### src/rtl/riscv_pkg.sv
// Shared RISC-V constants: R-type/ECALL encodings, ALU operation codes and the
// fetch/decode FSM state type. The ALU imports the same operation codes.
package riscv_pkg;

  localparam logic [6:0]  OP_RTYPE    = 7'b0110011;
  localparam logic [31:0] ECALL_INSTR = 32'h0000_0073;

  localparam logic [6:0] FUNCT7_BASE = 7'h00;
  localparam logic [6:0] FUNCT7_ALT  = 7'h20;

  localparam logic [6:0] ALU_ADD  = 7'h00;
  localparam logic [6:0] ALU_SLL  = 7'h01;
  localparam logic [6:0] ALU_SLT  = 7'h02;
  localparam logic [6:0] ALU_SLTU = 7'h03;
  localparam logic [6:0] ALU_XOR  = 7'h04;
  localparam logic [6:0] ALU_SRL  = 7'h05;
  localparam logic [6:0] ALU_OR   = 7'h06;
  localparam logic [6:0] ALU_AND  = 7'h07;
  localparam logic [6:0] ALU_SUB  = 7'h08;
  localparam logic [6:0] ALU_SRA  = 7'h0D;

  typedef enum logic [2:0] {
    ST_IDLE    = 3'd0,
    ST_FETCH   = 3'd1,
    ST_DECODE  = 3'd2,
    ST_EXECUTE = 3'd3,
    ST_HALT    = 3'd4
  } fd_state_t;

  // ALU code is the alternate-encoding bit of funct7 above funct3.
  function automatic logic [6:0] alu_op(input logic funct7_b5, input logic [2:0] funct3);
    return {3'b000, funct7_b5, funct3};
  endfunction

endpackage

### src/rtl/instr_decoder.sv
// Combinational R-type decoder: register offsets, ALU operation code and
// legal / ECALL classification of a 32-bit instruction word.
module instr_decoder
  import riscv_pkg::*;
(
  input  logic [31:0] instr,
  output logic [4:0]  rs1,
  output logic [4:0]  rs2,
  output logic [4:0]  rw,
  output logic [6:0]  operation,
  output logic        legal,
  output logic        is_ecall
);

  logic [6:0] opcode;
  logic [2:0] funct3;
  logic [6:0] funct7;

  assign opcode = instr[6:0];
  assign funct3 = instr[14:12];
  assign funct7 = instr[31:25];

  // Field extraction and legality check; alternate funct7 only allows SUB and SRA.
  always_comb begin
    rs1       = instr[19:15];
    rs2       = instr[24:20];
    rw        = instr[11:7];
    operation = alu_op(instr[30], funct3);
    is_ecall  = (instr == ECALL_INSTR);
    legal     = 1'b0;
    if (opcode == OP_RTYPE) begin
      case (funct7)
        FUNCT7_BASE: legal = 1'b1;
        FUNCT7_ALT:  legal = (funct3 == 3'b000) || (funct3 == 3'b101);
        default:     legal = 1'b0;
      endcase
    end
  end

endmodule

### src/rtl/fetch_decode.sv
// Multi-cycle fetch/decode stage: holds the PC, fetches one instruction at a
// time over a req/valid handshake, decodes R-type ops for the datapath and
// halts on ECALL.
//
// state   | meaning
// --------+-------------------------------------------------------------
// IDLE    | waiting for run after reset
// FETCH   | imem_req high at PC until imem_valid, then latch instruction
// DECODE  | register rs1/rs2/rw/operation and classify the instruction
// EXECUTE | one cycle: write/illegal strobe, retire count, advance PC
// HALT    | ECALL retired; terminal until reset
module fetch_decode
  import riscv_pkg::*;
#(
  parameter logic [31:0] RESET_PC = 32'h0000_0000
) (
  input  logic        clk,
  input  logic        reset,
  input  logic        run,
  output logic        imem_req,
  output logic [31:0] imem_addr,
  input  logic        imem_valid,
  input  logic [31:0] imem_rdata,
  output logic [4:0]  rs1,
  output logic [4:0]  rs2,
  output logic [4:0]  rw,
  output logic [6:0]  operation,
  output logic        write,
  output logic        halted,
  output logic        illegal,
  output logic [31:0] instr_count
);

  fd_state_t   state;
  logic [31:0] pc;
  logic [31:0] ir;
  logic        legal_q;
  logic        ecall_q;

  logic [4:0]  dec_rs1;
  logic [4:0]  dec_rs2;
  logic [4:0]  dec_rw;
  logic [6:0]  dec_operation;
  logic        dec_legal;
  logic        dec_is_ecall;

  instr_decoder u_instr_decoder (
    .instr     (ir),
    .rs1       (dec_rs1),
    .rs2       (dec_rs2),
    .rw        (dec_rw),
    .operation (dec_operation),
    .legal     (dec_legal),
    .is_ecall  (dec_is_ecall)
  );

  assign imem_addr = pc;

  // Sequencer: all outputs are registered so write/illegal land exactly on EXECUTE
  // and the decoded fields stay frozen until the next DECODE.
  always_ff @(posedge clk) begin
    if (reset) begin
      state       <= ST_IDLE;
      pc          <= RESET_PC;
      ir          <= '0;
      legal_q     <= 1'b0;
      ecall_q     <= 1'b0;
      imem_req    <= 1'b0;
      rs1         <= '0;
      rs2         <= '0;
      rw          <= '0;
      operation   <= '0;
      write       <= 1'b0;
      halted      <= 1'b0;
      illegal     <= 1'b0;
      instr_count <= '0;
    end else begin
      case (state)
        ST_IDLE: begin
          if (run) begin
            imem_req <= 1'b1;
            state    <= ST_FETCH;
          end
        end
        ST_FETCH: begin
          if (imem_valid) begin
            ir       <= imem_rdata;
            imem_req <= 1'b0;
            state    <= ST_DECODE;
          end
        end
        ST_DECODE: begin
          rs1       <= dec_rs1;
          rs2       <= dec_rs2;
          rw        <= dec_rw;
          operation <= dec_operation;
          legal_q   <= dec_legal;
          ecall_q   <= dec_is_ecall;
          // x0 writes are suppressed but the instruction still retires
          write     <= dec_legal && (dec_rw != 5'd0);
          illegal   <= !dec_legal && !dec_is_ecall;
          state     <= ST_EXECUTE;
        end
        ST_EXECUTE: begin
          write   <= 1'b0;
          illegal <= 1'b0;
          if (legal_q || ecall_q) begin
            instr_count <= instr_count + 32'd1;
          end
          if (ecall_q) begin
            halted <= 1'b1;
            state  <= ST_HALT;
          end else begin
            pc       <= pc + 32'd4;
            imem_req <= 1'b1;
            state    <= ST_FETCH;
          end
        end
        ST_HALT: begin
          imem_req <= 1'b0;
          write    <= 1'b0;
        end
        default: begin
          imem_req <= 1'b0;
          state    <= ST_IDLE;
        end
      endcase
    end
  end

endmodule

### config.mk
export PLATFORM = asap7
export DESIGN_NAME = fetch_decode
export DESIGN_NICKNAME = d
export VERILOG_FILES = /design/src/rtl/riscv_pkg.sv /design/src/rtl/instr_decoder.sv /design/src/rtl/fetch_decode.sv
export SDC_FILE = /design/constraint.sdc
export NUM_CORES = 1
export LEC_CHECK = 0
export ABC_AREA = 1
export BUFFER_PORTS_ARGS = -buffer_cell BUFx4_ASAP7_75t_R
export CAP_MARGIN = 15
export CORE_ASPECT_RATIO = 0.75
export CORE_MARGIN = 1.5
export CORE_UTILIZATION = 25
export CORNER = BC
export DETAILED_ROUTE_END_ITERATION = 8
export SYNTH_ARGS = -nofsm -noshare
export SYNTH_HDL_FRONTEND = slang
export SYNTH_HIERARCHICAL = 1
export SYNTH_MINIMUM_KEEP_SIZE = 0
export SYNTH_SLANG_ARGS = --single-unit
export TNS_END_PERCENT = 30
### constraint.sdc
# times in ps, capacitances in fF
create_clock -name clk -period 330 [get_ports clk]
set_clock_uncertainty 15 [all_clocks]
set_input_delay 49.5 -clock clk [delete_from_list [all_inputs] [get_ports clk]]
set_output_delay 49.5 -clock clk [all_outputs]
set_load 10 [all_outputs]
### asap7_excerpts/config.mk
# Some lines of asap7/config.mk
# The design's config.mk overrides what is set with ?=.
export DONT_USE_CELLS          = *x1p*_ASAP7* *xp*_ASAP7*
export DONT_USE_CELLS          += SDF* ICG*
export IO_PLACER_H             ?= M4
export IO_PLACER_V             ?= M5
export MIN_ROUTING_LAYER       ?= M2
export MIN_CLK_ROUTING_LAYER   ?= M4
export MAX_ROUTING_LAYER       ?= M7
### asap7_excerpts/tech.lef
# Some lines of asap7/lef/asap7_tech_1x_201209.lef
LAYER M2
  TYPE ROUTING ;
  DIRECTION HORIZONTAL ;
  WIDTH 0.018 ;
  PITCH 0.045 0.036 ;
END M2
LAYER M3
  TYPE ROUTING ;
  DIRECTION VERTICAL ;
  PITCH 0.036 ;
  WIDTH 0.018 ;
END M3
LAYER M4
  TYPE ROUTING ;
  DIRECTION HORIZONTAL ;
  PITCH 0.048 ;
  WIDTH 0.024 ;
END M4
LAYER M5
  TYPE ROUTING ;
  DIRECTION VERTICAL ;
  PITCH 0.048 ;
  WIDTH 0.024 ;
END M5
LAYER M6
  TYPE ROUTING ;
  DIRECTION HORIZONTAL ;
  PITCH 0.064 ;
  WIDTH 0.032 ;
END M6
LAYER M7
  TYPE ROUTING ;
  DIRECTION VERTICAL ;
  PITCH 0.064 ;
  WIDTH 0.032 ;
  TYPE ROUTING ;
  DIRECTION VERTICAL ;
END M7
# Some lines of asap7/lef/asap7sc7p5t_28_R_1x_220121a.lef
SITE asap7sc7p5t
  CLASS CORE ;
  SIZE 0.054 BY 0.270 ;
END asap7sc7p5t
### asap7_excerpts/setRC.tcl
# Some lines of asap7/setRC.tcl
# kohm/um and fF/um, for estimates until the routed wires are extracted.
set_layer_rc -layer M2 -resistance 4.62311E-02 -capacitance 1.84542E-01
set_layer_rc -layer M3 -resistance 3.63251E-02 -capacitance 1.53955E-01
set_layer_rc -layer M4 -resistance 2.03083E-02 -capacitance 1.89434E-01
set_layer_rc -layer M5 -resistance 1.93005E-02 -capacitance 1.71593E-01
set_layer_rc -layer M6 -resistance 1.18619E-02 -capacitance 1.76146E-01
set_layer_rc -layer M7 -resistance 1.25311E-02 -capacitance 1.47030E-01
set_wire_rc -signal -resistance 3.23151E-02 -capacitance 1.73323E-01
set_wire_rc -clock -resistance 5.13971E-02 -capacitance 1.44549E-01
### asap7_excerpts/cells.lib
/* Parts of the Liberty data used for synthesis and timing (excerpt, values as in the source). It
   holds, for a selection of cell families, the type with the most instances after synthesis of run
   1. It also covers part of the worst setup path after layout of run 1. Some of that path's arcs
   have their delay table, in full. Further tables are examples, with their first few index points
   only. All files have the units and conditions of the first. Other cells, attributes and tables
   are omitted. */
/* asap7/lib/NLDM/asap7sc7p5t_INVBUF_RVT_FF_nldm_220122.lib.gz */
library (asap7sc7p5t_INVBUF_RVT_FF_nldm_211120) {
  delay_model : table_lookup;
  capacitive_load_unit (1,ff);
  leakage_power_unit : "1pW";
  time_unit : "1ps";
  voltage_unit : "1V";
  nom_temperature : 0;
  nom_voltage : 0.77;
  operating_conditions (PVT_0P77V_0C) {
    process : 1;
    temperature : 0;
    voltage : 0.77;
  }
  lu_table_template (delay_template_7x7_x1) {
    variable_1 : input_net_transition;
    variable_2 : total_output_net_capacitance;
  }
  cell (BUFx6f_ASAP7_75t_R) {
    area : 0.1458;
    pin (Y) {
      direction : output;
      function : "A";
      timing () {
        related_pin : "A";
        timing_sense : positive_unate;
        timing_type : combinational;
        cell_fall (delay_template_7x7_x1) {
          index_1 ("5, 10, 20, 40, 80, 160, 320");
          index_2 ("2.88, 5.76, 11.52, 23.04, 46.08, 92.16, 184.32");
          values ( \
            "11.6621, 13.293, 16.0337, 20.8956, 30.1405, 48.369, 84.7359", \
            "13.3651, 14.9841, 17.745, 22.5971, 31.841, 50.0699, 86.4332", \
            "16.4406, 18.0847, 20.795, 25.6444, 34.9128, 53.1437, 89.5148", \
            "20.8547, 22.59, 25.426, 30.38, 39.6808, 57.9089, 94.2168", \
            "27.0463, 28.9333, 31.9833, 37.1106, 46.4456, 64.7215, 101.006", \
            "35.7222, 37.8226, 41.1084, 46.4533, 55.8543, 74.0139, 110.301", \
            "48.2373, 50.5824, 54.2681, 60.1279, 69.7688, 87.9994, 124.265" \
          );
        }
      }
    }
    pin (A) {
      direction : input;
      capacitance : 1.33316;
      rise_capacitance : 1.33316;
      fall_capacitance : 1.32962;
    }
  }
  cell (INVx1_ASAP7_75t_R) {
    area : 0.04374;
    leakage_power () {
      value : 32.6162;
    }
    pin (Y) {
      direction : output;
      function : "!A";
    }
    pin (A) {
      direction : input;
      capacitance : 0.683716;
      rise_capacitance : 0.683678;
      fall_capacitance : 0.683716;
    }
  }
}
/* asap7/lib/NLDM/asap7sc7p5t_SIMPLE_RVT_FF_nldm_211120.lib.gz */
library (asap7sc7p5t_SIMPLE_RVT_FF_nldm_250407) {
  lu_table_template (delay_template_7x7) {
    variable_1 : input_net_transition;
    variable_2 : total_output_net_capacitance;
  }
  cell (NAND2x1_ASAP7_75t_R) {
    area : 0.08748;
    cell_leakage_power : 73.0228;
    leakage_power () {
      value : 73.0228;
    }
    pin (Y) {
      direction : output;
      function : "(!A) + (!B)";
      timing () {
        related_pin : "B";
        timing_sense : negative_unate;
        timing_type : combinational;
        cell_rise (delay_template_7x7) {
          index_1 ("5, 10, 20, 40, 80, 160, 320");
          index_2 ("0.72, 1.44, 2.88, 5.76, 11.52, 23.04, 46.08");
          values ( \
            "6.22961, 8.31209, 12.2772, 19.9626, 35.14, 65.3641, 125.764", \
            "7.80387, 9.91639, 13.8902, 21.6295, 36.8554, 67.1283, 127.512", \
            "10.0462, 12.84, 17.2648, 25.0184, 40.2995, 70.6058, 131.058", \
            "13.3297, 16.99, 22.7989, 31.8865, 47.2529, 77.6117, 138.115", \
            "18.2496, 23.0692, 30.6842, 42.7136, 61.0688, 91.7357, 152.261", \
            "25.8527, 32.0535, 42.1948, 58.0262, 82.2779, 119.461, 180.477", \
            "38.1517, 46.3585, 59.5284, 80.5217, 112.785, 161.697, 236.168" \
          );
        }
      }
    }
    pin (A) {
      direction : input;
      capacitance : 1.07898;
      rise_capacitance : 1.07898;
      fall_capacitance : 1.04531;
    }
    pin (B) {
      direction : input;
      capacitance : 1.08055;
      rise_capacitance : 1.07894;
      fall_capacitance : 1.08055;
    }
  }
  cell (NOR2x1_ASAP7_75t_R) {
    area : 0.08748;
    cell_leakage_power : 45.8729;
    leakage_power () {
      value : 45.8729;
    }
    pin (Y) {
      direction : output;
      function : "(!A * !B)";
    }
    pin (A) {
      direction : input;
      capacitance : 1.08944;
      rise_capacitance : 1.05275;
      fall_capacitance : 1.08944;
    }
    pin (B) {
      direction : input;
      capacitance : 1.10419;
      rise_capacitance : 1.10419;
      fall_capacitance : 1.10223;
    }
  }
}
/* asap7/lib/NLDM/asap7sc7p5t_SEQ_RVT_FF_nldm_220123.lib */
library (asap7sc7p5t_SEQ_RVT_FF_nldm_220123) {
  power_lut_template (passive_power_template_7x1) {
    variable_1 : input_transition_time;
  }
  cell (DFFHQNx1_ASAP7_75t_R) {
    area : 0.2916;
    leakage_power () {
      value : 150.698;
    }
    pin (QN) {
      direction : output;
      function : "IQN";
    }
    pin (CLK) {
      direction : input;
      capacitance : 0.52201;
      rise_capacitance : 0.517449;
      fall_capacitance : 0.52201;
      internal_power () {
        when : "(!D * !QN)";
        fall_power (passive_power_template_7x1) {
          index_1 ("5, 10");
          values ( \
            "0.729938, 0.724046" \
          );
        }
      }
    }
    pin (D) {
      direction : input;
      capacitance : 0.62135;
      rise_capacitance : 0.62135;
      fall_capacitance : 0.619256;
    }
    ff (IQN,IQNN) {
      clocked_on : "CLK";
      next_state : "!D";
    }
  }
}
== Cells and area after synthesis of run 1, for the excerpt's cell types ==
Cells by type
  INVx1: number 150, area 6.561 um2
  NOR2x1: number 132, area 11.547 um2
  DFFHQNx1: number 125, area 36.450 um2
  NAND2x1: number 114, area 9.973 um2
  other types (24): number 365, area 40.445 um2
  all cells: number 886, area 104.976 um2

== Slew, load and delay along the final worst setup path of run 1 ==
Extracted parasitics: loads include the wires, and delays are computed at the effective capacitance, not at the whole load.
Launch
  path type: flip-flop to flip-flop
  clock arrival at the launching flip-flop: 59.5 ps
Arcs
  DFFHQNx1: timing arc CLK -> QN, edges rise -> fall, input wire delay 0.0 ps, slew at the input 9.7 ps, fanout 7, output load 8.31 fF, arc delay 58.0 ps
  INVx6: timing arc A -> Y, edges fall -> rise, input wire delay 0.9 ps, slew at the input 52.7 ps, fanout 7, output load 8.64 fF, arc delay 16.5 ps
  AND3x1: timing arc A -> Y, edges rise -> rise, input wire delay 0.3 ps, slew at the input 21.5 ps, fanout 3, output load 4.08 fF, arc delay 30.3 ps
  NAND2x2: timing arc B -> Y, edges rise -> fall, input wire delay 0.5 ps, slew at the input 29.9 ps, fanout 1, output load 1.45 fF, arc delay 8.4 ps
  BUFx6f: timing arc A -> Y, edges fall -> fall, input wire delay 0.1 ps, slew at the input 10.8 ps, fanout 64, output load 61.27 fF, arc delay 18.3 ps
  NAND2x1: timing arc B -> Y, edges fall -> rise, input wire delay 48.6 ps, slew at the input 156.9 ps, fanout 1, output load 0.92 fF, arc delay 27.2 ps
  OA211x2: timing arc B -> Y, edges rise -> rise, input wire delay 0.1 ps, slew at the input 30.0 ps, fanout 1, output load 0.87 fF, arc delay 23.6 ps
End of the path
  arrival time: 292.5 ps
  data required time: 364.7 ps
  path slack: 72.1 ps

==> flow_summary.ini, run 1 <==
[power]
power.leakage_uw = 0.0821
p_per_area_mw_per_mm2 = 14800
power_frac_seq = 0.324
intPower_uw = 1480
ir_drop_mv = 4.19
switchingPower_uw = 439
pwr-share-clk = 0.570
swShare = 0.228
p_comb_frac = 0.106

[sta]
setup_ws_ps = 72.1
finalMaxSlewViolations = 0
rsz0062_at_grt = false
setup_tns_ps = 0
clock.fmax_ghz = 3.88
hold_violations = 0
setup_viol = 0
layout_min_cycle_time_ps = 258
worstMarginPinSlew_ps = 168
slew_headroom = 0.475
fin_crit_sh = 0.781
whs_ps = 2.56

[worst_setup_path]
cp-endpoint = ir[28]
r2r_start = state[0]
reg2regPathDepth = 6
r2r-end = ir[28]
crit_arrival_ps = 293
rrSetupSlack_ps = 72
cp-start-kind = flip-flop
worstPathMaxFanout = 64
cp.required_ps = 365
endpoint_kind = flip-flop
crit_type = reg2reg
cp-startpoint = state[0]

[logic_synthesis]
synth_cells = 886
synth.area.top_cells = DFFHQNx1 35%, NOR2x1 11%, NAND2x1 9.5%
yosysUniqueCellTypes = 28
yosys.area.top_type_share = 0.347
synth.avg_cell_area_sq_um = 0.118
synth_area_leader_cell = DFFHQNx1
synth_seq_area_share = 0.347
yosys_register_bits = 125
syn_area_sq_um = 105
yosysWarnings = 33

[cells_and_area]
seqCellArea_sq_um = 36.5
final_nets = 1049
layout-drive-gt1-share = 0.346
fillers = 1890
final_cell_count_no_fill = 1156
multi_input_comb_area_sq_um = 57.3
antenna_cells = 0
syn2layout_area_growth_pct = 23.6

[drt]
wl_per_cell_um = 2.06
drt_iter0_drc = 117
drc = 0
vias_per_cell = 6.29
wl_um = 2380
firstDrtPassIters = 4
vias = 7272
antenna_left = 0

[global_route]
overflow = 0
grt_busiest_layer = M2
m3_usage = 0.0921
grt_pass1_wl_um = 3650
grtUsagem2 = 0.132
grt_usage = 0.0530
grt_max_degree = 65
grt_pass1_vias = 6703
grtUsagem4 = 0.0218

[floorplan]
coreArea_sq_um = 414
die_height_um = 20.7
fp-row-count = 65
start_util = 0.253
boundaryPins = 126
die_w_um = 26.7
dieArea_sq_um = 553

[placed_design]
dp.cells = 1093
hpwl_um = 1850
place.gp.congestion = 0.549
pre_cts_ws_ps = 88.4
io_buffers = 123

[cts]
clk_pin_slew_ps = 10
clk-insertion-delay-late_ps = 63
cts_setup_buffers = 0
cts_sinks = 125
cts-buffers-inserted = 17
cts_tree = done
htreeDepth = 4
clockBufferDepth = 2
cts_root_buffer = BUFx8

[hold_path]
hp-class = in2reg

[job]
drv_cap = 0

[run_status]
outcome = complete, no violations
==> flip-flops by register name, summed over array words and instances, names as in the netlist <==
| name | count |
|---|---|
| rs2 | 5 |
| halted | 1 |
| legal_q | 1 |
| illegal | 1 |
| rs1 | 5 |
| instr_count | 32 |
| rw | 5 |
| write | 1 |
| operation | 7 |
| state | 3 |
| imem_addr | 30 |
| imem_req | 1 |
| ir | 32 |
| ecall_q | 1 |
==> layout by cell type (no fill, tap or decap), types with 11 or more instances in the layout <==
cell      instances
BUFx16f          16
BUFx4           123
AOI21x1          18
NAND3x1          28
NAND2x1         114
INVx1           149
NOR2x1          132
DFFHQNx1        125
NOR2x2           14
OA211x2          35
NAND2x2          11
NOR3x1           20
AND3x1           20
AND2x2           26
OA21x2           63
BUFx2            32
OAI21x1          33
==> kinds of logic (layout without fill, tap and decap cells) <==
family          count (synthesis)  count (layout)  synth area share
simple gates                  382             382             0.373
buf+inv                       213             350             0.106
other cells                     2               5          0.000833
flops                         125             125             0.347
compound gates                164             164             0.173
==> stage by stage <==
step	utilization	cell area, sq um	total power (uW)
after floorplan	-	105	798
after global placement	0.286	118	834
after detailed placement	0.286	118	835
after CTS	0.313	130	1930
after global routing	0.313	130	1960
final	0.313	130	1920
==> synthesized netlist by cell type, drive strengths merged <==
cell type and instances:
AND2 26, AND3 20, AND4 8, AO21 10
AO32 1, AOI21 18, AOI211 4, BUF 55
DFFHQN 125, INV 158, NAND2 125, NAND3 31
NOR2 146, NOR3 20, OA21 63, OA211 35
OAI21 33, OR2 2, OR3 1, OR4 2
OR5 1, TIELO 2
==> area by class of cell <==
class / count / area share
flip-flops and latches: 125 / 0.281
inverters: 158 / 0.0547
clock buffers: 28 / 0.0680
clock inverters: 4 / 0.00326
tie cells: 5 / 0.00169
multi-input cells: 546 / 0.442
repair buffers: 160 / 0.120
well taps: 130 / 0.0292
==> power groups by stage <==
stage,Sequential (uW),Combinational [uW],Clock (uW)
6_report,622,204,1100
5_1_grt,623,213,1130
4_1_cts,623,205,1110
3_5_place_dp,639,196,0
3_3_place_gp,639,196,0
2_1_floorplan,638,161,0
==> how the worst min path moves through the flow <==
stage	start	slack, ps	to	cells after the start
detailed placement	imem_addr[5]	31	imem_addr[5]	1
global route	imem_rdata[24]	0.1	ir[24]	2
floorplan	instr_count[24]	28	instr_count[24]	1
global placement	imem_req	31	imem_req	2
finish	imem_rdata[24]	3	ir[24]	2
CTS	imem_rdata[24]	2	ir[24]	2
==> critical path, stage by stage, from the launching register on <==
cell,delay (ps)
DFFHQNx1,58
INVx6,17
AND3x1,30
NAND2x2,8
BUFx6f,18
NAND2x1,27
OA211x2,24
==> repair_timing <==
item | in CTS | in global routing
hold buffers | 31 | 0
hold endpoints to repair | 31 | 0
gates resized for setup | 0 | 0
==> per-layer routing <==
layer / share of wire / vias to the layer above / wire [um]
M5: 0.028 / 0 / 66
M3: 0.42 / 351 / 998
M2: 0.47 / 3845 / 1110
M4: 0.087 / 76 / 207
M7: 0 / - / 0
M1: - / 3000 / -
M6: 0 / 0 / 0
Power figures use the tool's default switching activity.
==> inputs of run 2 (changes only) <==
--- a/config.mk
+++ b/config.mk
@@ -5,7 +5,7 @@
 export SDC_FILE = /design/constraint.sdc
 export NUM_CORES = 1
 export LEC_CHECK = 0
-export ABC_AREA = 1
+export ABC_AREA = 0
 export BUFFER_PORTS_ARGS = -buffer_cell BUFx4_ASAP7_75t_R
 export CAP_MARGIN = 15
 export CORE_ASPECT_RATIO = 0.75
==> constraint.sdc (replaced) <==
# times in ps, capacitances in fF
create_clock -name clk -period 253 [get_ports clk]
set_clock_uncertainty 15 [all_clocks]
set_input_delay 37.95 -clock clk [delete_from_list [all_inputs] [get_ports clk]]
set_output_delay 37.95 -clock clk [all_outputs]
set_load 10 [all_outputs]
==> run 2 against run 1 <==
Die area down 13%. Combinational power up 8%. Total power up 16%. Synthesized area down 15%. Critical path type unchanged. Largest power group unchanged. Highest routed layer unchanged.
==> flow_summary.ini, run 2 <==
[run_status]
outcome = complete, no violations

[power]
power.leakage_uw = 0.0793
fin_total_pwr_uw = 2240
p_comb_frac = 0.098
switchingPower_uw = 524
power_frac_seq = 0.360
swShare = 0.234
p_per_area_mw_per_mm2 = 19300
ir_drop_mv = 9.15
pwr-share-clk = 0.542
intPower_uw = 1710

[drt]
wl_m4_um = 191
drc = 0
m2Wirelength_um = 880
wl_um = 2080
firstDrtPassIters = 4
drt_iter0_drc = 178
vias = 6760
vias_per_cell = 6.58
highest_layer = M5
antenna_left = 0
wl_per_cell_um = 2.02
dr_wl_m3_um = 927

[floorplan]
boundaryPins = 126
die_height_um = 19.4
coreArea_sq_um = 353
fp-row-count = 60
start_util = 0.254
dieArea_sq_um = 482
die_w_um = 24.9

[worst_setup_path]
cp.required_ps = 288
cp-startpoint = imem_addr[6]
worst_path_most_repeated_cell = OR3x1
r2r_start = imem_addr[6]
r2r-end = imem_addr[17]
crit_arrival_ps = 265
cp_slowest_cell = DFFHQNx1
reg2regPathDepth = 6
path_delay_family = simple AND/OR/NAND/NOR gates
crit_path_cell_trace = OR3x1 -> OR3x1 -> OR4x1 -> BUFx3 -> XNOR2x2 -> AND2x2
crit_buf_inv = 1
endpoint_kind = flip-flop
worstPathMaxFanout = 14
rrSetupSlack_ps = 22
crit_type = reg2reg
cpPeakStageDelay_ps = 47
cp-start-kind = flip-flop

[cts]
ctsHoldBuffers = 66
cts_tree = done
cts_sinks = 125
clk-insertion-delay-late_ps = 61
cts-resized-gates = 0
cts_setup_buffers = 0
clockBufferDepth = 2
htreeDepth = 4
cts_root_buffer = BUFx8
cts-buffers-inserted = 17
clk_pin_slew_ps = 9

[logic_synthesis]
synth.avg_cell_area_sq_um = 0.124
yosys.area.top_type_share = 0.407
yosysUniqueCellTypes = 32
yosysMostFrequentCell = INVx1
synth_cells = 725
synth-async-reset-ratio = 0
synth.area.top_cells = DFFHQNx1 41%, OA211x2 7.8%, INVx1 6.6%
synth_seq_area_share = 0.407
syn_area_sq_um = 89.6
synth-main-ff-cell = DFFHQNx1
synthTopCellsByCount = 136 x INVx1, 125 x DFFHQNx1, 63 x NAND2x1
yosys_register_bits = 125
synth_area_leader_cell = DFFHQNx1
yosysWarnings = 33

[global_route]
grt_pass1_wl_um = 3210
grt_pass1_vias = 6065
grt_usage = 0.0519
overflow = 0
grt_max_degree = 50

[cells_and_area]
final_common_cell = INVx1
syn2layout_area_growth_pct = 29.5
antenna_cells = 0
layout-drive-gt1-share = 0.432
final_nets = 931
mostFrequentLayoutCells = 135 x INVx1, 125 x DFFHQNx1, 123 x BUFx4, 66 x BUFx2, 63 x NAND2x1

[sta]
layout_min_cycle_time_ps = 231
setup_viol = 0
finalMaxSlewViolations = 0
setup_tns_ps = 0
rsz0062_at_grt = false
slew_headroom = 0.759
worstMarginPinSlew_ps = 77.3
clock.fmax_ghz = 4.33
whs_ps = 7.06
hold_violations = 0
fin_crit_sh = 0.912

[hold_path]
min_from = run
whs_endpoint = state[0]
hp-class = in2reg
hold_path_depth = 3

[placed_design]
place.gp.congestion = 0.548
hpwl_um = 1540
io_buffers = 123

[job]
drv_cap = 0
[run 2: cell type report]
class                           instances  area [sq um]
Timing Repair Buffer                  212          19.7
Clock inverter                          9          1.01
Sequential cell                       125          36.5
Clock buffer                           22          6.97
Tie cell                                5         0.219
Inverter                              137          6.02
Tap cell                              120          3.50
Multi-Input combinational cell        397          42.2
Fill cell                            1607           237
[run 2: worst reg2reg max path, delay by kind of cell, from the launching register on]
| family | cells | stage delay, ps |
|---|---|---|
| XOR/XNOR | 1 | 29 |
| buffers and inverters | 1 | 25 |
| flip-flops | 1 | 47 |
| AND/OR/NAND/NOR | 4 | 108 |
[run 2: how the worst max path moves through the flow]
stage	end	depth (start not counted)
5_1_grt	imem_addr[17]	6
2_1_floorplan	instr_count[25]	7
3_5_place_dp	imem_addr[17]	6
6_report	imem_addr[17]	6
3_3_place_gp	imem_addr[17]	6
4_1_cts	imem_addr[17]	6
[run 2: stage by stage]
step	util	setup slack [ps]	instances	cell area, sq um
after floorplan	-	11.5	728	89.8
after global placement	0.292	22.1	930	103
after detailed placement	0.292	20.6	930	103
after CTS	0.328	25.0	1027	116
after global routing	0.328	18.7	1027	116
final	0.328	22.3	1027	116
[run 2: power by group through the flow]
stage	sequential (uW)	clock (uW)	combinational, uW
floorplan	823	0	159
global placement	825	0	198
detailed placement	825	0	198
CTS	805	1230	221
global route	805	1260	230
finish	804	1210	220
[run 2: cells by family after synthesis]
family                    Yosys count  share of synthesized area
AOI/OAI and AO/OA                  95                      0.127
xor gates and xnor gates           35                     0.0638
buffers and inverters             201                      0.122
DFF                               125                      0.407
other                               2                   0.000976
and+or+nand+nor                   267                      0.280
[run 2: per-layer routing]
| layer | global-route usage | vias to the layer above |
|---|---|---|
| M6 | 0 | 0 |
| M7 | 0 | - |
| M4 | 0.0234 | 85 |
| M5 | 0.0173 | 0 |
| M3 | 0.0937 | 366 |
| M2 | 0.121 | 3595 |
| M1 | - | 2714 |
==> inputs of run 3 (changes only) <==
--- a/config.mk
+++ b/config.mk
@@ -13,6 +13,7 @@
 export CORE_UTILIZATION = 25
 export CORNER = BC
 export DETAILED_ROUTE_END_ITERATION = 8
+export GPL_TIMING_DRIVEN = 0
 export SYNTH_ARGS = -nofsm -noshare
 export SYNTH_HDL_FRONTEND = slang
 export SYNTH_HIERARCHICAL = 1
==> run 3 against run 2 <==
Via count is 2.7% higher. Clock power is 7% lower. Combinational power is 6% higher. Largest power group unchanged. Worst setup slack worse by 19 ps. Non-clock buffer count is 44 higher. Cell area is 1.7% higher. Highest routed layer is now M6. Critical path type unchanged.
==> flow_summary.ini, run 3 (same netlist as run 2, synthesis figures left out) <==
[power]
pwr-share-clk = 0.519
p_comb_frac = 0.108
fin_total_pwr_uw = 2160
intPower_uw = 1620
swShare = 0.247
switchingPower_uw = 534
ir_drop_mv = 6.69
power_frac_seq = 0.373
p_per_area_mw_per_mm2 = 18300
power.leakage_uw = 0.0807

[placed_design]
io_buffers = 122
placed_area_sq_um = 106
hpwl_um = 1670
pre_cts_ws_ps = -2.25
place.gp.congestion = 0.540

[sta]
hold_violations = 0
setup_ws_ps = 2.92
slew_headroom = 0.841
clock.fmax_ghz = 4.00
setup_viol = 0
finalMaxSlewViolations = 0
layout_min_cycle_time_ps = 250
fin_crit_sh = 0.988
worstMarginPinSlew_ps = 50.9

[worst_setup_path]
crit_arrival_ps = 289
worst_path_most_repeated_cell = OR5x1
endpoint_kind = flip-flop
cp_slowest_cell = DFFHQNx2
crit_path_cell_trace = OR4x2 -> OR5x1 -> BUFx6f -> BUFx12f -> OR5x1 -> XNOR2x1 -> AND2x4
path_delay_family = simple AND/OR/NAND/NOR gates
cp-start-kind = flip-flop
crit_type = reg2reg
worstPathMaxFanout = 10
cp.required_ps = 292
crit_buf_inv = 2
cpPeakStageDelay_ps = 46

[cts]
cts-buffers-inserted = 17
htreeDepth = 4
cts_tree = done
cts_sinks = 125
cts_root_buffer = BUFx8
clk-insertion-delay-late_ps = 61
clk_pin_slew_ps = 10
clockBufferDepth = 2

[cells_and_area]
postLayoutCellArea_sq_um = 118
final_common_cell = INVx1
layout-drive-gt1-share = 0.459
antenna_cells = 0
mostFrequentLayoutCells = 136 x INVx1, 127 x BUFx2, 124 x DFFHQNx1, 122 x BUFx4, 63 x NAND2x1
syn2layout_area_growth_pct = 31.7
final_nets = 975

[floorplan]
die_w_um = 24.9
dieArea_sq_um = 482
coreArea_sq_um = 353
die_height_um = 19.4
start_util = 0.254
boundaryPins = 126
fp-row-count = 60

[drt]
drc = 0
vias_per_cell = 6.48
wl_per_cell_um = 2.06
vias = 6942
antenna_left = 0
firstDrtPassIters = 4
wl_um = 2210
drt_iter0_drc = 176

[global_route]
grt_pass1_wl_um = 3410
grt_max_degree = 17
overflow = 0
grt_usage = 0.0557
grt_pass1_vias = 6410

[hold_path]
hp-class = in2reg

[job]
drv_cap = 0

[run_status]
outcome = complete, no violations
-- run 3: cell count changes in the layout (fill, tap and decap cells not counted), sizes merged --
| cell | change |
|---|---|
| CKINVDC | -1 |
| INV | +3 |
| BUF | +43 |
-- run 3: final cells by class --
type | instances | area (sq um)
Sequential cell | 125 | 36.5
Tap cell | 120 | 3.50
Buffer | 64 | 4.94
Multi-Input combinational cell | 397 | 42.2
Clock buffer | 21 | 6.12
Clock inverter | 11 | 0.977
Fill cell | 1633 | 235
Tie cell | 5 | 0.219
Timing Repair Buffer | 192 | 17.6
Inverter | 137 | 6.01
-- run 3: power groups by stage --
stage / clock (uW) / sequential [uW] / combinational, uW
floorplan: 0 / 823 / 159
CTS: 1130 / 805 / 234
detailed placement: 0 / 825 / 212
global placement: 0 / 826 / 212
finish: 1120 / 805 / 233
global route: 1160 / 805 / 245
-- run 3: metrics by stage --
stage | TNS [ps] | utilization | cells | hold slack (ps)
2_1_floorplan | 0 | - | 728 | 26.8
3_3_place_gp | -3.91 | 0.299 | 970 | 30.3
3_5_place_dp | -3.72 | 0.299 | 970 | 29.9
4_1_cts | 0 | 0.333 | 1068 | 5.32
5_1_grt | -0.297 | 0.334 | 1072 | 4.31
6_report | 0 | 0.334 | 1072 | 6.36
-- run 3: path summary, 6_finish.rpt --
check        depth (start not counted)              end  slack (ps)           start
max reg2reg                          7  instr_count[29]           3  instr_count[1]
max                                  7  instr_count[29]           3  instr_count[1]
min reg2reg                          1         state[1]          30        state[2]
min                                  3         state[0]           6             run
-- run 3: metal layers --
metal,wire [um],global-route usage,up-vias
M5,72,0.0175,2
M4,190,0.0236,93
M3,977,0.101,394
M7,0,0,-
M1,-,-,2801
M6,10,0,0
M2,958,0.131,3652
-- run 3: timing repair --
| action | 4_1_cts | 5_1_grt |
|---|---|---|
| endpoints found under the hold margin | 36 | 0 |
| setup buffers | 0 | 4 |
| setup endpoints to repair | 0 | 8 |
| gates resized for setup | 0 | 2 |
| hold buffers | 66 | 0 |
-- run 3: tightest hold or removal path, delay by kind of cell --
| family | cells | cell delay [ps] |
|---|---|---|
| AOI/OAI and AO/OA | 2 | 36 |
| buffers and inverters | 1 | 16 |
